`src/rtl/mips_pkg.sv`:
```
// Shared MIPS encoding constants and types, used by both the program encoder
// and the instruction decoder so the two sides agree on every field.
package mips_pkg;

    // Primary opcodes (instruction bits 31:26)
    localparam logic [5:0] OP_RTYPE = 6'b000000;
    localparam logic [5:0] OP_ADDIU = 6'b001001;
    localparam logic [5:0] OP_SW    = 6'b101011;
    localparam logic [5:0] OP_LW    = 6'b100011;
    localparam logic [5:0] OP_JAL   = 6'b000011;

    // R-type function code (instruction bits 5:0)
    localparam logic [5:0] FN_ADDU  = 6'b100001;

    // Symbolic instruction kind carried on the request stream; 5..7 are invalid
    typedef enum logic [2:0] {
        K_ADDU  = 3'd0,
        K_ADDIU = 3'd1,
        K_SW    = 3'd2,
        K_LW    = 3'd3,
        K_JAL   = 3'd4
    } kind_e;

    // Encoder control states
    typedef enum logic {
        S_RUN  = 1'b0,
        S_DONE = 1'b1
    } enc_state_e;

endpackage

```
`src/rtl/instr_pack.sv`:
```
// Purely combinational packer: turns a symbolic instruction into its 32-bit
// machine word and flags whether the kind is one we know how to encode.
module instr_pack
    import mips_pkg::*;
(
    input  logic [2:0]  kind,
    input  logic [4:0]  rs,
    input  logic [4:0]  rt,
    input  logic [4:0]  rd,
    input  logic [15:0] imm,
    input  logic [25:0] target,
    output logic [31:0] word,
    output logic        kind_ok
);

    // Select the field layout for the requested kind
    always_comb begin
        // NOTE: every output gets a default before the case so that no path
        // leaves it unassigned; otherwise synthesis infers a latch.
        word    = 32'h0000_0000;
        kind_ok = 1'b0;
        case (kind)
            K_ADDU: begin
                word    = {OP_RTYPE, rs, rt, rd, 5'b00000, FN_ADDU};
                kind_ok = 1'b1;
            end
            K_ADDIU: begin
                word    = {OP_ADDIU, rs, rt, imm};
                kind_ok = 1'b1;
            end
            K_SW: begin
                word    = {OP_SW, rs, rt, imm};
                kind_ok = 1'b1;
            end
            K_LW: begin
                word    = {OP_LW, rs, rt, imm};
                kind_ok = 1'b1;
            end
            K_JAL: begin
                word    = {OP_JAL, target};
                kind_ok = 1'b1;
            end
            default: begin
                word    = 32'h0000_0000;
                kind_ok = 1'b0;
            end
        endcase
    end

endmodule

```
`src/rtl/prog_encoder.sv`:
```
// Program encoder: accepts one symbolic instruction per cycle, packs it and
// writes the word to the next instruction-memory address. Stops in DONE at the
// end of the program or when memory is full; restart returns it to RUN.
module prog_encoder
    import mips_pkg::*;
#(
    parameter int ADDR_W = 8
) (
    input  logic              clk,
    input  logic              rst,
    input  logic              restart,
    input  logic              in_valid,
    output logic              in_ready,
    input  logic [2:0]        in_kind,
    input  logic [4:0]        in_rs,
    input  logic [4:0]        in_rt,
    input  logic [4:0]        in_rd,
    input  logic [15:0]       in_imm,
    input  logic [25:0]       in_target,
    input  logic              in_last,
    output logic              mem_we,
    output logic [ADDR_W-1:0] mem_addr,
    output logic [31:0]       mem_wdata,
    output logic [ADDR_W:0]   count,
    output logic              done,
    output logic              full,
    output logic              err_kind
);

    // count value when memory is full, and the value just before it
    localparam logic [ADDR_W:0] DEPTH_CNT = {1'b1, {ADDR_W{1'b0}}};
    localparam logic [ADDR_W:0] LAST_CNT  = DEPTH_CNT - {{ADDR_W{1'b0}}, 1'b1};

    enc_state_e        state;
    enc_state_e        next_state;
    logic [31:0]       word;
    logic              kind_ok;
    logic              accept;
    logic [ADDR_W-1:0] ptr;

    instr_pack u_pack (
        .kind    (in_kind),
        .rs      (in_rs),
        .rt      (in_rt),
        .rd      (in_rd),
        .imm     (in_imm),
        .target  (in_target),
        .word    (word),
        .kind_ok (kind_ok)
    );

    // The write pointer is the low part of count: the block stops before it
    // could wrap, so a separate register would always hold the same value.
    assign ptr    = count[ADDR_W-1:0];
    // restart takes priority over a request presented in the same cycle
    assign accept = in_valid && in_ready && !restart;

    // State register
    always_ff @(posedge clk) begin
        // NOTE: sequential state uses non-blocking assignments so every
        // register samples pre-edge values regardless of statement order.
        if (rst) begin
            state <= S_RUN;
        end else begin
            state <= next_state;
        end
    end

    // Next-state: finish on the last instruction or on the write that fills memory
    always_comb begin
        next_state = state;
        if (restart) begin
            next_state = S_RUN;
        end else if (state == S_RUN && accept &&
                     (in_last || (kind_ok && count == LAST_CNT))) begin
            next_state = S_DONE;
        end
    end

    // State-decoded outputs; no path from in_valid to in_ready
    always_comb begin
        in_ready = (state == S_RUN);
        done     = (state == S_DONE);
    end

    assign full = (count == DEPTH_CNT);

    // Write port, counter and sticky error; mem_we is a one-cycle strobe
    always_ff @(posedge clk) begin
        if (rst || restart) begin
            mem_we    <= 1'b0;
            mem_addr  <= '0;
            mem_wdata <= 32'h0000_0000;
            count     <= '0;
            err_kind  <= 1'b0;
        end else begin
            mem_we <= 1'b0;
            if (accept) begin
                if (kind_ok) begin
                    mem_we    <= 1'b1;
                    mem_addr  <= ptr;
                    mem_wdata <= word;
                    count     <= count + {{ADDR_W{1'b0}}, 1'b1};
                end else begin
                    err_kind <= 1'b1;
                end
            end
        end
    end

endmodule
```
`config.mk`:
```
export PLATFORM = ihp-sg13g2
export DESIGN_NAME = prog_encoder
export DESIGN_NICKNAME = d
export VERILOG_FILES = /design/src/rtl/mips_pkg.sv /design/src/rtl/instr_pack.sv /design/src/rtl/prog_encoder.sv
export SDC_FILE = /design/constraint.sdc
export NUM_CORES = 1
export LEC_CHECK = 0
export ABC_AREA = 0
export BUFFER_PORTS_ARGS = -buffer_cell sg13g2_buf_1
export CORE_MARGIN = 17
export CORE_UTILIZATION = 25
export CTS_BUF_LIST = sg13g2_buf_4 sg13g2_buf_8
export CTS_CLUSTER_SIZE = 8
export DETAILED_ROUTE_END_ITERATION = 10
export SYNTH_ARGS = -nofsm -noshare
export SYNTH_HDL_FRONTEND = slang
export SYNTH_SLANG_ARGS = --single-unit
export TNS_END_PERCENT = 100
```
`constraint.sdc`:
```
create_clock -name clk -period 1.2 [get_ports clk]
set_clock_uncertainty 0.2 [all_clocks]
set_input_delay 0.06 -clock clk [delete_from_list [all_inputs] [get_ports clk]]
set_output_delay 0.06 -clock clk [all_outputs]
set_load 0.02 [all_outputs]
```
==> results of run 1 <==
state kept, by name, indices dropped and copies added, names as in the netlist:
signal     cells
mem_wdata     30
err_kind       1
mem_we         1
mem_addr       8
count          9
done           1
cell families after synthesis:
group / share of synthesized area [%]
DFF: 48.8
buffers and inverters: 7.23
other: 0.289
AOI/OAI and AO/OA: 14.0
and+or+nand+nor: 26.4
xor gates and xnor gates: 1.16
muxes: 2.17
layout make-up:
class | count | area (um2)
fillers | 1252 | 11900
flip-flops and latches | 50 | 2460
multi-input cells | 209 | 2210
repair buffers | 202 | 1960
tie cells | 52 | 377
clock buffers | 9 | 212
inverters | 8 | 43.5
clock inverters | 7 | 38.1
metal layers:
layer   global-route usage [%]  share of wire, %  vias up
Metal5                       0                 0        -
Metal4                       0               1.3        0
Metal3                    9.06                43       41
Metal2                    15.2                56     1267
Metal1                       -                 -     1501
cell usage after synthesis, drive strengths merged:
| library cell | n | area (um2) |
|---|---|---|
| and3 | 2 | 25.4 |
| nand3b | 4 | 50.8 |
| tiehi | 1 | 7.26 |
| nor4 | 1 | 10.9 |
| and4 | 2 | 29.0 |
| dfrbpq | 50 | 2450 |
| nor2 | 33 | 243 |
| and2 | 24 | 220 |
| inv | 8 | 43.5 |
| a21oi | 20 | 181 |
| or3 | 2 | 25.4 |
| nand3 | 6 | 54.4 |
| nor2b | 13 | 122 |
| tielo | 1 | 7.26 |
| xor2 | 2 | 29.0 |
| nand2b | 1 | 9.07 |
| nand4 | 4 | 43.5 |
| nor3 | 22 | 330 |
| o21ai | 22 | 200 |
| nand2 | 19 | 142 |
| a221oi | 22 | 319 |
| buf | 29 | 319 |
| mux2 | 6 | 109 |
| or2 | 2 | 18.1 |
| xnor2 | 2 | 29.0 |
worst max-delay path: stages, from the launching register on:
cell and delay, ps:
dfrbpq_2 210, and4_1 160, and4_2 220, nand4_1 130
a21oi_1 100
timing repair:
action	CTS	global route
setup buffers	0	1
gates resized for setup	1	14
pin swaps	2	4
hold buffers	31	0
setup endpoints to repair	1	37
hold endpoints to repair	28	0
worst max path at each step:
stage	from	to	slack [ps]	cells after the start
floorplan	count[0]	count[8]	10	5
detailed placement	in_kind[0]	done	-40	6
global route	count[5]	full	-3	4
global placement	in_kind[0]	count[7]	-50	7
finish	count[4]	done	50	4
CTS	count[4]	done	3	4
placed cells by master, fill, tap and decap left out, types with 2 or more instances in the layout:
cell,n
buf_1,143
tiehi,50
dfrbpq_1,43
nor2_1,31
dlygate4sd3_1,31
and2_1,23
o21ai_1,22
a221oi_1,22
a21oi_1,20
nor3_2,18
nand2_1,18
buf_8,17
inv_1,15
nor2b_1,11
buf_2,11
buf_4,9
dfrbpq_2,7
nand3_1,6
mux2_1,6
nand4_1,4
nand3b_1,4
nor3_1,4
nor2b_2,2
nor2_2,2
or2_1,2
xnor2_1,2
or3_1,2
xor2_1,2
tielo,2
metrics by stage:
step	utilization, %	setup TNS, ps	instances	area, um2	hold slack, ps
2_1_floorplan	-	0	348	5390	-84.1
6_report	38.0	0	537	7310	8.92
4_1_cts	37.8	0	536	7250	0.332
3_5_place_dp	33.9	-260	491	6510	32.0
5_1_grt	38.0	-3.20	537	7310	12.9
3_3_place_gp	33.9	-379	491	6510	22.5
power groups by stage:
stage               Combinational (mW)  Clock, mW  Sequential [mW]
floorplan                        0.185          0             2.34
global placement                 0.343          0             2.32
detailed placement               0.347          0             2.32
CTS                              0.409       1.05             2.30
global route                     0.455       1.11             2.30
finish                           0.414       1.02             2.30
==> results.sh, run 1 <==
export IMPL_finalHoldViolCount=0
export IMPL_power_density_nw_per_um2=511
export IMPL_wl_metal3_mm=5.70
export IMPL_synth_distinct_cells=34
export IMPL_grt_pass1_vias=2884
export IMPL_postRouteAntennaNets=0
export IMPL_p_seq_share_pct=61.7
export IMPL_power_total_mw=3.73
export IMPL_firstDrtPassIters=6
export IMPL_area_growth_pct=45.6
export IMPL_synthCells=298
export IMPL_metal2_length_mm=7.41
export IMPL_worst_ep_required_time_ps=1050
export IMPL_min_period_ps=1150
export IMPL_status="finished, final reports clean"
export IMPL_wire_per_inst_um=24.7
export IMPL_h_tree_depth=3
export IMPL_hold_end="mem_wdata[0]"
export IMPL_layout_nets=597
export IMPL_nWellTaps=0
export IMPL_cellLeakagePower_nw=776
export IMPL_fanout_violations=0
export IMPL_syn_avg_cell_area_um2=16.8
export IMPL_num_vias=2809
export IMPL_via_per_inst=5.23
export IMPL_grt_pass1_wl_mm=20.3
export IMPL_crit_arrival_ps=990
export IMPL_cp_end_kind="flop"
export IMPL_antenna_cells=0
export IMPL_grt_start_max_net_pins=9
export IMPL_post_route_period_util_pct=95.4
export IMPL_clkLatencyLatePin_ps=170
export IMPL_ios=119
export IMPL_setup_violations=0
export IMPL_route_metal4_wl_um=176
export IMPL_r2r_start="count[4]"
export IMPL_worst_slew_pin_slew_ps=231
export IMPL_cp_start_kind="flop"
export IMPL_rows=36
export IMPL_routed_wl_mm=13.3
export IMPL_setup_slack_ps=54.6
export IMPL_grtUsageTotal_pct=5.89
export IMPL_syn_area_um2=5020
export IMPL_synth_seq_area_share_pct=48.8
export IMPL_cp_max_fo=6
export IMPL_pwr_share_clk_pct=27.2
export IMPL_p_sw_mw=0.661
export IMPL_cts_tree="built"
export IMPL_die_area_um2=30900
export IMPL_clk_path_buf_depth=2
export IMPL_p_comb_share_pct=11.1
export IMPL_r2r_end="done"
export IMPL_cts_num_sinks=50
export IMPL_gp_congestion=0.486
export IMPL_synth_seq_cells=50
export IMPL_reg2reg_depth=4
export IMPL_p_int_mw=3.07
export IMPL_max_clock_freq_mhz=873
export IMPL_port_buffers=116
export IMPL_hp_class="in2reg"
export IMPL_drive_above_1_share_pct=13.2
export IMPL_root_buffer="buf_8"
export IMPL_die_x_um=176
export IMPL_reg2reg_setup_slack_ps=50
export IMPL_overflow=0
export IMPL_holdPathStages=4
export IMPL_first_iter_violations=131
export IMPL_switching_share_pct=17.7
export IMPL_post_dp_hpwl_mm=10.5
export IMPL_hp_start="in_imm[0]"
export IMPL_start_util_pct=26.1
export IMPL_maxCapViolCount=0
export IMPL_drv_slew=0
export IMPL_dpl_worst_slack_ps=-40.7
export IMPL_ir_drop_mv=6.27
export IMPL_cts_buffers=9
export IMPL_max_slew_margin_pct=90.8
export IMPL_coreArea_um2=19200
export IMPL_clkTransAtPathRegs_ps=30
export IMPL_grt_antenna_before_repair=0
export IMPL_criticalPathCategory="reg2reg"
export IMPL_yosysWarnings=1
export IMPL_drcViolationCount=0
export IMPL_dieHeight_um=176
Power figures use the tool's default switching activity.
==> run 2, diff against run 1 <==
CORE_MARGIN = 30   (was 17)
SETUP_SLACK_MARGIN = 0.02   (was not set)
SYNTH_HIERARCHICAL = 1   (was not set)
==> results.sh, run 2 <==
export IMPL_firstDrtPassIters=4
export IMPL_via_per_inst=4.98
export IMPL_worst_ep_required_time_ps=1040
export IMPL_port_buffers=118
export IMPL_first_iter_violations=173
export IMPL_post_route_period_util_pct=98.9
export IMPL_ios=119
export IMPL_min_period_ps=1190
export IMPL_grt_pass1_wl_mm=22.7
export IMPL_critPathBufInv=3
export IMPL_worst_slew_pin_slew_ps=210
export IMPL_clkTransAtPathRegs_ps=30
export IMPL_final_area_um2=7750
export IMPL_regMostFlops="mem_wdata"
export IMPL_hp_start="rst"
export IMPL_placed_cell_area_um2=6830
export IMPL_post_synth_top_count_cell="nand2_1"
export IMPL_crit_chain="dlygate4sd3_1 -> buf_1 -> a21oi_1 -> dlygate4sd3_1 -> o21ai_1"
export IMPL_post_synth_top_area_cell="dfrbpq_1"
export IMPL_gp_congestion=0.566
export IMPL_overflow=0
export IMPL_route_metal4_wl_um=246
export IMPL_synth_seq_cells=52
export IMPL_grtUsageTotal_pct=4.92
export IMPL_dpl_worst_slack_ps=-75.6
export IMPL_p_sw_mw=0.659
export IMPL_pwr_share_clk_pct=26.8
export IMPL_reg2reg_depth=5
export IMPL_postRouteAntennaNets=0
export IMPL_largest_reg_flops=32
export IMPL_routed_wl_mm=15.5
export IMPL_hold_end="mem_addr[0]"
export IMPL_rsz0062_at_grt="true"
export IMPL_post_dp_hpwl_mm=12.7
export IMPL_status="finished, final reports clean"
export IMPL_root_buffer="buf_8"
export IMPL_cp_max_fo=1
export IMPL_h_tree_depth=3
export IMPL_clk_path_buf_depth=2
export IMPL_maxCapViolCount=0
export IMPL_cts_num_sinks=52
export IMPL_drive_above_1_share_pct=11.0
export IMPL_area_growth_pct=48.1
export IMPL_coreArea_um2=20700
export IMPL_setup_slack_ps=12.7
export IMPL_ir_drop_mv=8.89
export IMPL_critPathMaxStageDelay_ps=400
export IMPL_criticalPathCategory="in2reg"
export IMPL_fanout_violations=0
export IMPL_rows=38
export IMPL_synthTopCellsByCount="94 x nand2_1, 52 x dfrbpq_1, 45 x a21oi_1, 19 x mux2_1, 18 x nor2b_1"
export IMPL_metal2_length_mm=8.91
export IMPL_wl_metal3_mm=6.39
export IMPL_cts_tree="built"
export IMPL_cpMostUsedCell="dlygate4sd3_1"
export IMPL_layout_nets=649
export IMPL_syn_avg_cell_area_um2=15.5
export IMPL_syn_area_um2=5230
export IMPL_hp_class="in2reg"
export IMPL_die_x_um=205
export IMPL_top_regs="mem_wdata: 32 flops, count: 9 flops, mem_addr: 8 flops"
export IMPL_final_common_cell="buf_1"
export IMPL_start_util_pct=25.3
export IMPL_nWellTaps=0
export IMPL_crit_family="buffers and inverters"
export IMPL_synth_seq_area_share_pct=48.7
export IMPL_dieHeight_um=205
export IMPL_synth_top_area_share_pct=48.7
export IMPL_synthCells=338
export IMPL_synth_distinct_cells=31
export IMPL_top_signal_layer_used="Metal4"
export IMPL_r2r_start="done"
export IMPL_cp_end_kind="flop"
export IMPL_max_slew_margin_pct=91.6
export IMPL_wire_per_inst_um=26.4
export IMPL_cts_buffers=9
export IMPL_synth_flop_cell="dfrbpq_1"
export IMPL_clkLatencyLatePin_ps=180
export IMPL_cp_slowest_cell="dlygate4sd3_1"
export IMPL_die_area_um2=41900
export IMPL_p_seq_share_pct=61.9
export IMPL_cellLeakagePower_nw=847
export IMPL_reg2reg_setup_slack_ps=30
export IMPL_p_int_mw=3.17
export IMPL_p_comb_share_pct=11.2
export IMPL_setup_violations=0
export IMPL_max_clock_freq_mhz=842
export IMPL_crit_arrival_ps=1030
export IMPL_synth_area_leaders="dfrbpq_1 49%, nand2_1 13%, a21oi_1 7.8%"
export IMPL_r2r_end="count[7]"
export IMPL_switching_share_pct=17.2
export IMPL_grt_pass1_vias=3050
export IMPL_layout_common_cells="143 x buf_1, 92 x nand2_1, 52 x tiehi, 46 x dfrbpq_1, 41 x a21oi_1"
export IMPL_grt_antenna_before_repair=0
export IMPL_yosysWarnings=4
export IMPL_drv_slew=0
export IMPL_power_density_nw_per_um2=494
export IMPL_antenna_cells=0
export IMPL_num_vias=2932
export IMPL_finalHoldViolCount=0
export IMPL_drcViolationCount=0
export IMPL_holdPathStages=3
export IMPL_cp_start_kind="input port"
export IMPL_grt_start_max_net_pins=9
==> run 2: worst max-delay path by stage <==
stage,startpoint,end,slack [ps],depth (start not counted)
6_report,in_last,done,10,5
5_1_grt,count[4],done,-30,4
4_1_cts,done,done,20,4
3_5_place_dp,in_kind[1],mem_wdata[3],-80,9
3_3_place_gp,in_kind[1],mem_wdata[13],-30,7
2_1_floorplan,in_kind[1],count[4],-30,8
==> run 2: through the flow <==
| step | util, % | total power, mW | hold slack (ps) | cells | TNS [ps] |
|---|---|---|---|---|---|
| global placement | 33.0 | 2.74 | 67.2 | 539 | -307 |
| floorplan | - | 2.61 | -84.1 | 390 | -64.5 |
| CTS | 36.7 | 3.85 | 0.358 | 585 | 0 |
| finish | 37.5 | 3.83 | 18.6 | 589 | 0 |
| global route | 37.5 | 3.97 | 25.1 | 589 | -60.9 |
| detailed placement | 33.0 | 2.75 | 77.1 | 539 | -1250 |
==> run 2: cell type report <==
type	count	area, um2
clock buffer	9	212
clock inverter	7	38.1
fill	1348	12900
inverter	3	16.3
multi-input combinational	256	2440
sequential	52	2560
tie	54	392
timing repair buffer	208	2100
==> run 2: what timing repair did <==
item | CTS | global route
gates resized for setup | 9 | 23
endpoints found under the hold margin | 15 | 0
setup endpoints to repair | 13 | 41
setup buffers | 2 | 4
pin swaps | 3 | 5
hold buffers | 28 | 0
==> run 2: logic make-up (layout without fill, tap and decap cells) <==
family / after synthesis / count (layout) / synth area share [%]
xor+xnor: 7 / 7 / 1.94
buf+inv: 28 / 227 / 5.37
mux: 19 / 19 / 6.59
other cells: 2 / 54 / 0.277
simple gates: 168 / 168 / 26.3
compound gates: 62 / 62 / 10.8
flops: 52 / 52 / 48.7
==> run 2: layer usage <==
layer / vias to the layer above / track usage [%]
Metal3: 54 / 7.34
Metal1: 1593 / -
Metal4: 0 / 0
Metal2: 1285 / 12.9
Metal5: - / 0
==> run 2: worst reg2reg max path, stage delays in order (launching register included) <==
cell      delay (ps)
dfrbpq_2         190
nand2b_2         140
nor4_2           230
buf_1            140
a21oi_1           60
nand2b_1          90
==> run 2: power by group through the flow <==
stage          registers (mW)  logic [mW]  clock network [mW]
6_report                 2.37       0.430                1.03
5_1_grt                  2.37       0.472                1.12
4_1_cts                  2.37       0.412                1.07
3_5_place_dp             2.40       0.353                   0
3_3_place_gp             2.39       0.346                   0
2_1_floorplan            2.40       0.204                   0
==> run 3, diff against run 2 <==
SYNTH_HIERARCHICAL = not set   (was 1)
==> results.sh, run 3 (same netlist as run 1, synthesis figures left out) <==
export IMPL_multi_input_area_um2=2230
export IMPL_grt_pass1_vias=2897
export IMPL_post_route_period_util_pct=96.4
export IMPL_max_slew_margin_pct=90.2
export IMPL_grt_pass1_wl_mm=22.2
export IMPL_grtUsageTotal_pct=4.95
export IMPL_setup_violations=0
export IMPL_worst_slew_pin_slew_ps=246
export IMPL_die_area_um2=40700
export IMPL_clkLatencyLatePin_ps=180
export IMPL_cellLeakagePower_nw=812
export IMPL_critPathBufInv=1
export IMPL_power_total_mw=3.72
export IMPL_layout_common_cells="153 x buf_1, 50 x tiehi, 44 x dfrbpq_1, 29 x nor2_1, 26 x dlygate4sd3_1"
export IMPL_maxCapViolCount=0
export IMPL_area_growth_pct=45.2
export IMPL_wire_per_inst_um=28.1
export IMPL_grt_start_max_net_pins=9
export IMPL_p_seq_share_pct=61.9
export IMPL_cp_slowest_cell="and4_2"
export IMPL_cp_start_kind="flop"
export IMPL_cp_end_kind="flop"
export IMPL_pwr_share_clk_pct=27.2
export IMPL_fin_cells=542
export IMPL_gp_congestion=0.539
export IMPL_via_per_inst=5.22
export IMPL_ff_latch_area_um2=2460
export IMPL_hp_class="in2reg"
export IMPL_final_common_cell="buf_1"
export IMPL_dieHeight_um=202
export IMPL_antenna_cells=0
export IMPL_regMostFlops="mem_wdata"
export IMPL_largest_reg_flops=30
export IMPL_p_int_mw=3.06
export IMPL_p_comb_share_pct=10.9
export IMPL_top_regs="mem_wdata: 30 flops, count: 9 flops, mem_addr: 8 flops"
export IMPL_p_sw_mw=0.660
export IMPL_fanout_violations=0
export IMPL_min_period_ps=1160
export IMPL_nWellTaps=0
export IMPL_drv_slew=0
export IMPL_power_density_nw_per_um2=511
export IMPL_crit_family="simple AND/OR/NAND/NOR gates"
export IMPL_crit_chain="and4_1 -> and4_2 -> buf_1 -> a21oi_2 -> nand2b_1"
export IMPL_routed_wl_mm=15.2
export IMPL_grt_antenna_before_repair=0
export IMPL_layout_nets=602
export IMPL_dpl_cell_count=496
export IMPL_first_iter_violations=151
export IMPL_drive_above_1_share_pct=13.8
export IMPL_post_dp_hpwl_mm=12.4
export IMPL_overflow=0
export IMPL_start_util_pct=25.4
export IMPL_cts_tree="built"
export IMPL_ios=119
export IMPL_switching_share_pct=17.7
export IMPL_crit_arrival_ps=1020
export IMPL_rsz0062_at_grt="true"
export IMPL_root_buffer="buf_8"
export IMPL_finalHoldViolCount=0
export IMPL_firstDrtPassIters=4
export IMPL_max_clock_freq_mhz=865
export IMPL_port_buffers=116
export IMPL_worst_ep_required_time_ps=1060
export IMPL_drcViolationCount=0
export IMPL_rows=37
export IMPL_postRouteAntennaNets=0
export IMPL_num_vias=2831
export IMPL_critPathMaxStageDelay_ps=230
export IMPL_n_fill_cell=1297
export IMPL_clkTransAtPathRegs_ps=30
export IMPL_criticalPathCategory="reg2reg"
export IMPL_ir_drop_mv=6.38
export IMPL_coreArea_um2=19700
export IMPL_clk_path_buf_depth=2
export IMPL_cts_num_sinks=50
export IMPL_h_tree_depth=3
export IMPL_cp_max_fo=6
export IMPL_cts_buffers=9
export IMPL_status="finished, final reports clean"
export IMPL_die_x_um=202
[run 3: area by class of cell]
type | count | share of cell area, %
Clock buffer | 9 | 2.91
Timing Repair Buffer | 207 | 26.4
Inverter | 8 | 0.623
Tie cell | 52 | 5.18
Multi-Input combinational cell | 209 | 30.6
Sequential cell | 50 | 33.8
Clock inverter | 7 | 0.523
[run 3: power by group through the flow]
| stage | sequential, mW | combinational, mW | clock, mW |
|---|---|---|---|
| after global routing | 2.30 | 0.447 | 1.11 |
| after CTS | 2.30 | 0.401 | 1.05 |
| after global placement | 2.32 | 0.340 | 0 |
| after detailed placement | 2.32 | 0.348 | 0 |
| final | 2.30 | 0.406 | 1.01 |
| after floorplan | 2.34 | 0.186 | 0 |
[run 3: worst paths after layout]
| kind | start | to | slack, ps | cells past startpoint |
|---|---|---|---|---|
| setup reg to reg | count[4] | count[7] | 40 | 5 |
| hold / removal | in_imm[7] | mem_wdata[7] | 8 | 4 |
| setup / recovery | count[4] | count[7] | 40 | 5 |
| hold reg to reg | mem_addr[4] | mem_addr[4] | 90 | 2 |
[run 3: worst register-to-register path: stages (launching register included)]
cell	delay (ps)
dfrbpq_2	200
and4_1	180
and4_2	230
buf_1	110
a21oi_2	60
nand2b_1	80
[run 3: per-stage QoR]
| stage | hold slack, ps | util [%] | TNS [ps] | worst slack [ps] | instance area (um2) |
|---|---|---|---|---|---|
| floorplan | -84.1 | - | 0 | 29.1 | 5390 |
| global placement | 25.6 | 32.9 | -221 | -30.7 | 6500 |
| detailed placement | 34.1 | 32.9 | -347 | -46.2 | 6500 |
| CTS | 0.0214 | 36.6 | -0.585 | -0.585 | 7220 |
| global route | 2.45 | 36.9 | -47.0 | -36.3 | 7280 |
| finish | 7.57 | 36.9 | 0 | 43.7 | 7280 |
[run 3: repair_timing]
action,4_1_cts,5_1_grt
endpoints found under the hold margin,23,0
pin swaps,2,9
endpoints found under the setup margin,9,18
resized for setup,9,9
gates cloned,0,0
hold buffers,26,0
setup buffers,1,3
[run 3: routing by layer]
| metal | wire (um) | GRT usage [%] |
|---|---|---|
| Metal2 | 9170 | 13.8 |
| Metal5 | 0 | 0 |
| Metal3 | 5790 | 6.80 |
| Metal4 | 272 | 0 |
